File: src/rtl/decim_chain_scheduler.sv
// Shares one FIR-and-decimate engine across a cascade of decimation stages:
// one pending sample per stage, deepest stage served first, with overrun and watchdog flags.
module decim_chain_scheduler #(
    parameter int NUM_STAGES = 4,
    parameter int WIDTH      = 8,
    parameter int WAIT_LIMIT = 64
) (
    input  logic                            clk_in,
    input  logic                            rst_in,
    input  logic                            valid_in,
    input  logic signed [WIDTH-1:0]         data_in,
    output logic                            eng_start,
    output logic [$clog2(NUM_STAGES)-1:0]   eng_stage,
    output logic signed [WIDTH-1:0]         eng_data,
    input  logic                            eng_done,
    input  logic                            eng_valid,
    input  logic signed [WIDTH-1:0]         eng_result,
    output logic                            valid_out,
    output logic signed [WIDTH-1:0]         data_out,
    output logic                            overrun_out,
    output logic                            fault_out
);

    localparam int SW = $clog2(NUM_STAGES);
    localparam int WW = $clog2(WAIT_LIMIT);
    localparam logic [SW-1:0] LAST_STAGE = SW'(NUM_STAGES - 1);
    localparam logic [WW-1:0] WDOG_MAX   = WW'(WAIT_LIMIT - 1);

    typedef enum logic [0:0] {
        IDLE = 1'b0,
        BUSY = 1'b1
    } state_t;

    state_t                  state_r;
    state_t                  state_nxt_s;
    logic [NUM_STAGES-1:0]   pend_r;
    logic [NUM_STAGES-1:0]   pend_nxt_s;
    logic signed [WIDTH-1:0] buf_r [NUM_STAGES];
    logic [SW-1:0]           cur_r;
    logic [WW-1:0]           wdog_r;
    logic [SW-1:0]           sel_s;
    logic                    any_pend_s;
    logic                    issue_s;
    logic                    accept_s;
    logic                    timeout_s;
    logic [SW-1:0]           route_idx_s;
    logic                    route_s;
    logic                    route_ok_s;
    logic                    route_drop_s;
    logic                    final_s;
    logic                    ingress_ok_s;
    logic                    ingress_drop_s;

    // Pick the deepest pending stage so downstream buffers drain first.
    always_comb begin
        sel_s      = {SW{1'b0}};
        any_pend_s = |pend_r;
        for (int k = 0; k < NUM_STAGES; k++) begin
            sel_s = pend_r[k] ? SW'(k) : sel_s;
        end
    end

    // State register.
    always_ff @(posedge clk_in or negedge rst_in) begin
        if (!rst_in) begin
            state_r <= IDLE;
        end else begin
            state_r <= state_nxt_s;
        end
    end

    // Next-state logic; a done strobe in the issue cycle belongs to an older job.
    always_comb begin
        state_nxt_s = state_r;
        issue_s     = 1'b0;
        accept_s    = 1'b0;
        timeout_s   = 1'b0;
        case (state_r)
            IDLE: begin
                if (any_pend_s) begin
                    issue_s     = 1'b1;
                    state_nxt_s = BUSY;
                end else begin
                    state_nxt_s = IDLE;
                end
            end
            BUSY: begin
                if (eng_done && !eng_start) begin
                    accept_s    = 1'b1;
                    state_nxt_s = IDLE;
                end else if (wdog_r == WDOG_MAX) begin
                    timeout_s   = 1'b1;
                    state_nxt_s = IDLE;
                end else begin
                    state_nxt_s = BUSY;
                end
            end
            default: begin
                state_nxt_s = IDLE;
            end
        endcase
    end

    // Result routing, ingress acceptance and the next pending vector.
    always_comb begin
        route_idx_s    = cur_r + SW'(1'b1);
        route_s        = accept_s && eng_valid && (cur_r != LAST_STAGE);
        final_s        = accept_s && eng_valid && (cur_r == LAST_STAGE);
        route_ok_s     = route_s && !pend_r[route_idx_s];
        route_drop_s   = route_s && pend_r[route_idx_s];
        ingress_ok_s   = valid_in && (!pend_r[0] || (issue_s && (sel_s == {SW{1'b0}})));
        ingress_drop_s = valid_in && !ingress_ok_s;
        pend_nxt_s     = pend_r;
        for (int k = 0; k < NUM_STAGES; k++) begin
            pend_nxt_s[k] = (pend_r[k] && !(issue_s && (sel_s == SW'(k))))
                          || (route_ok_s && (route_idx_s == SW'(k)))
                          || ((k == 0) && ingress_ok_s);
        end
    end

    // Buffers, job issue, watchdog and registered outputs.
    always_ff @(posedge clk_in or negedge rst_in) begin
        if (!rst_in) begin
            pend_r      <= {NUM_STAGES{1'b0}};
            for (int k = 0; k < NUM_STAGES; k++) begin
                buf_r[k] <= {WIDTH{1'b0}};
            end
            cur_r       <= {SW{1'b0}};
            wdog_r      <= {WW{1'b0}};
            eng_start   <= 1'b0;
            eng_stage   <= {SW{1'b0}};
            eng_data    <= {WIDTH{1'b0}};
            valid_out   <= 1'b0;
            data_out    <= {WIDTH{1'b0}};
            overrun_out <= 1'b0;
            fault_out   <= 1'b0;
        end else begin
            pend_r <= pend_nxt_s;
            if (ingress_ok_s) begin
                buf_r[0] <= data_in;
            end
            if (route_ok_s) begin
                buf_r[route_idx_s] <= eng_result;
            end
            eng_start <= issue_s;
            if (issue_s) begin
                eng_stage <= sel_s;
                eng_data  <= buf_r[sel_s];
                cur_r     <= sel_s;
                wdog_r    <= {WW{1'b0}};
            end else if (state_r == BUSY) begin
                wdog_r <= wdog_r + WW'(1'b1);
            end
            valid_out <= final_s;
            if (final_s) begin
                data_out <= eng_result;
            end
            overrun_out <= overrun_out | ingress_drop_s | route_drop_s;
            fault_out   <= fault_out | timeout_s;
        end
    end

endmodule

File: config.mk
export PLATFORM = asap7
export DESIGN_NAME = decim_chain_scheduler
export DESIGN_NICKNAME = d
export VERILOG_FILES = /design/src/rtl/decim_chain_scheduler.sv
export SDC_FILE = /design/constraint.sdc
export NUM_CORES = 1
export LEC_CHECK = 0
export ABC_CLOCK_PERIOD_IN_PS = 460
export BUFFER_PORTS_ARGS = -buffer_cell BUFx2_ASAP7_75t_R
export CORE_ASPECT_RATIO = 0.9
export CORE_UTILIZATION = 60
export CORNER = TC
export CTS_CLUSTER_DIAMETER = 8
export CTS_CLUSTER_SIZE = 12
export DETAILED_ROUTE_END_ITERATION = 8
export MAX_ROUTING_LAYER = M5
export PLACE_DENSITY = 0.83
export SYNTH_ARGS = -nofsm -noshare
export SYNTH_HDL_FRONTEND = slang
export SYNTH_SLANG_ARGS = --single-unit
File: constraint.sdc
# times in ps, capacitances in fF
create_clock -name clk_in -period 460 [get_ports clk_in]
set_clock_uncertainty 20 [all_clocks]
set_input_delay 0 -clock clk_in [delete_from_list [all_inputs] [get_ports clk_in]]
set_output_delay 0 -clock clk_in [all_outputs]
set_load 5 [all_outputs]
==> impl_metrics.env <==
export IMPL_status="complete, no violations"
export IMPL_viasPerCell=6.54
export IMPL_grt_pass1_wl_um=1690
export IMPL_synth_cell_types=29
export IMPL_rsz0062_at_grt="no"
export IMPL_clkSinkCount=65
export IMPL_hp_class="primary input to flop"
export IMPL_wl_per_cell_um=1.86
export IMPL_ant_nets=0
export IMPL_endpoint="buf_r[25]"
export IMPL_drt_wl_total_um=1060
export IMPL_grt_start_max_net_pins=40
export IMPL_start_util=0.621
export IMPL_die_h_um=10.3
export IMPL_hold_violations=0
export IMPL_fmax_mhz=2760
export IMPL_finalCriticalPeriod_ps=362
export IMPL_reg2reg_setup_slack_ps=98
export IMPL_vias=3749
export IMPL_arrival_ps=390
export IMPL_wirelength_m2_um=343
export IMPL_port_buffers=42
export IMPL_synth_top_area_cell="DFFASRHQNx1"
export IMPL_start_kind="flop"
export IMPL_dieArea_sq_um=116
export IMPL_first_global_vias=3463
export IMPL_cts_path_max_buffers=2
export IMPL_ys_ff_latch=65
export IMPL_clk_insertion_delay_late_ps=64
export IMPL_place_area_sq_um=52.3
export IMPL_slew_headroom=0.456
export IMPL_fin_area_sq_um=61.1
export IMPL_core_area_sq_um=74.4
export IMPL_finalWeightedCongestion=0.602
export IMPL_num_io_pins=43
export IMPL_worstPathMaxFanout=19
export IMPL_dr_pass1_iters=4
export IMPL_period_share=0.788
export IMPL_drive_gt1_frac=0.448
export IMPL_syn_area_sq_um=46.1
export IMPL_cts_tree="built"
export IMPL_dpl_hpwl_um=654
export IMPL_cts_buffers_inserted=9
export IMPL_cts_resized_gates=0
export IMPL_route_m3_wl_um=548
export IMPL_setup_violations=0
export IMPL_power_density_nw_per_um2=14500
export IMPL_dr_wl_m4_um=139
export IMPL_yosys_warnings=1
export IMPL_crit_required_ps=488
export IMPL_fin_util=0.822
export IMPL_overflow=0
export IMPL_final_nets=529
export IMPL_drc_errors=0
export IMPL_drv_slew=0
export IMPL_netlist_instances=308
export IMPL_tightest_slew_ps=174
export IMPL_power_static_leakage_nw=42.6
export IMPL_fill_cells=324
export IMPL_postCtsSetupRepairBufs=0
export IMPL_rows=30
export IMPL_cts_root_buffer_cell="BUFx2"
export IMPL_crit_type="flop to flop"
export IMPL_seq_area_frac_synth=0.534
export IMPL_max_cap_viol_count=0
export IMPL_antenna_cells=0
export IMPL_timing_rr_end="buf_r[25]"
export IMPL_yosysTopAreaCellShare=0.534
export IMPL_synth_area_top_cells="DFFASRHQNx1 53%, OA21x2 8.8%, AO21x1 6.6%"
export IMPL_rr_startpoint="pend_r[3]"
export IMPL_cp_end_kind="flop"
export IMPL_critPathLaunch="pend_r[3]"
export IMPL_htreeDepth=3
export IMPL_reg2regPathDepth=5
export IMPL_area_growth_pct=32.5
export IMPL_drt_iter0_drc=111
export IMPL_die_w_um=11.2
export IMPL_fin_total_pwr_uw=883
export IMPL_peakVddDrop_uv=3980
export IMPL_path_clk_slew_ps=33
export IMPL_grtUsageTotal=0.151
export IMPL_tns_ps=0
export IMPL_synth_avg_cell_area_sq_um=0.150
export IMPL_cts_hold_buf=98
[layout make-up]
type	count	area (sq um)	share of cell area
Sequential cell	65	24.6	0.403
Multi-Input combinational cell	184	18.1	0.295
Timing Repair Buffer	142	10.4	0.170
Tie cell	65	2.84	0.0465
Inverter	41	1.85	0.0303
Tap cell	60	1.75	0.0286
Clock buffer	13	1.39	0.0227
Clock inverter	3	0.248	0.00405
[registers in the layout (all words and copies together) (netlist names), 2 cells and up]
signal	flops
buf_r	32
data_out	8
eng_data	8
eng_stage	2
pend_r	4
wdog_r	6
[worst min path at each step]
| stage | end | from | cells past startpoint |
|---|---|---|---|
| CTS | buf_r[27] | data_in[3] | 6 |
| finish | overrun_out | eng_valid | 6 |
| global route | buf_r[2] | eng_result[2] | 6 |
| global placement | buf_r[31] | data_in[7] | 2 |
| floorplan | buf_r[0] | rst_in | 0 |
| detailed placement | buf_r[24] | data_in[0] | 2 |
[logic make-up after synthesis]
family                    synth area share
AOI/OAI and AO/OA                    0.238
xor gates and xnor gates           0.00348
buffers and inverters               0.0739
DFF                                  0.534
other                             0.000948
and+or+nand+nor                      0.149
[per-layer routing]
metal / part of all wire / up-vias / global-route usage
M7: 0 / - / -
M6: 0 / 0 / -
M5: 0.029 / 0 / 0.0383
M4: 0.13 / 39 / 0.0364
M3: 0.52 / 346 / 0.237
M2: 0.32 / 1998 / 0.256
M1: - / 1366 / -
[report_power, final]
part	switching [mW]	internal [mW]	total (mW)
Combinational	0.202	0.220	0.421
Sequential	0.0774	0.270	0.347
Clock	0.0614	0.0532	0.115
[worst max-delay path, cell delays in order (launching register included)]
cell and delay, ps:
DFFASRHQNx1 126, AND4x2 64, OAI21x1 53, NAND2x1 32, OA21x2 26, BUFx2 18
[through the flow]
stage,std cells,hold slack (ps),worst slack [ps]
2_1_floorplan,372,-41.2,195
3_3_place_gp,458,7.17,125
3_5_place_dp,458,7.50,117
4_1_cts,572,0.0863,111
5_1_grt,573,2.02,95.6
6_report,573,5.09,97.7
[cell usage in the layout (no fill, tap or decap)]
cell         Yosys  final
BUFx2           11    150
DFFASRHQNx1     65     65
TIEHIx1          1     65
OA21x2          40     40
INVx1           38     38
AO21x1          35     35
NAND2x1         30     30
AND2x2          16     16
OAI21x1         10     10
AOI21x1          9      9
AND3x1           7      7
OA211x2          7      7
OR3x1            6      6
OR4x1            4      4
OR2x2            3      3
OR5x1            3      3
AND4x1           3      3
AO221x1          3      3
BUFx8            0      3
INVx2            2      2
NOR2x1           2      2
INVx3            1      2
INVx4            0      2
AO21x2           1      1
AND4x2           1      1
XNOR2x2          1      1
OAI22x1          1      1
AO22x1           1      1
AND5x1           1      1
BUFx10           0      1
BUFx3            2      1
[cells in the mapped netlist]
cell         instances
TIEHIx1              1
AO22x1               1
OA21x2              40
AND4x1               3
XNOR2x2              1
AND5x1               1
OR3x1                6
INVx3                1
AND3x1               7
OR4x1                4
BUFx3                2
OR5x1                3
OR2x2                3
DFFASRHQNx1         65
NAND2x1             30
INVx2                2
AO21x2               1
NOR2x1               2
OAI22x1              1
AO221x1              3
AND4x2               1
BUFx6f               4
OA211x2              7
AOI21x1              9
OAI21x1             10
INVx1               38
BUFx2               11
AO21x1              35
AND2x2              16
(Power assumes the default switching activity.)
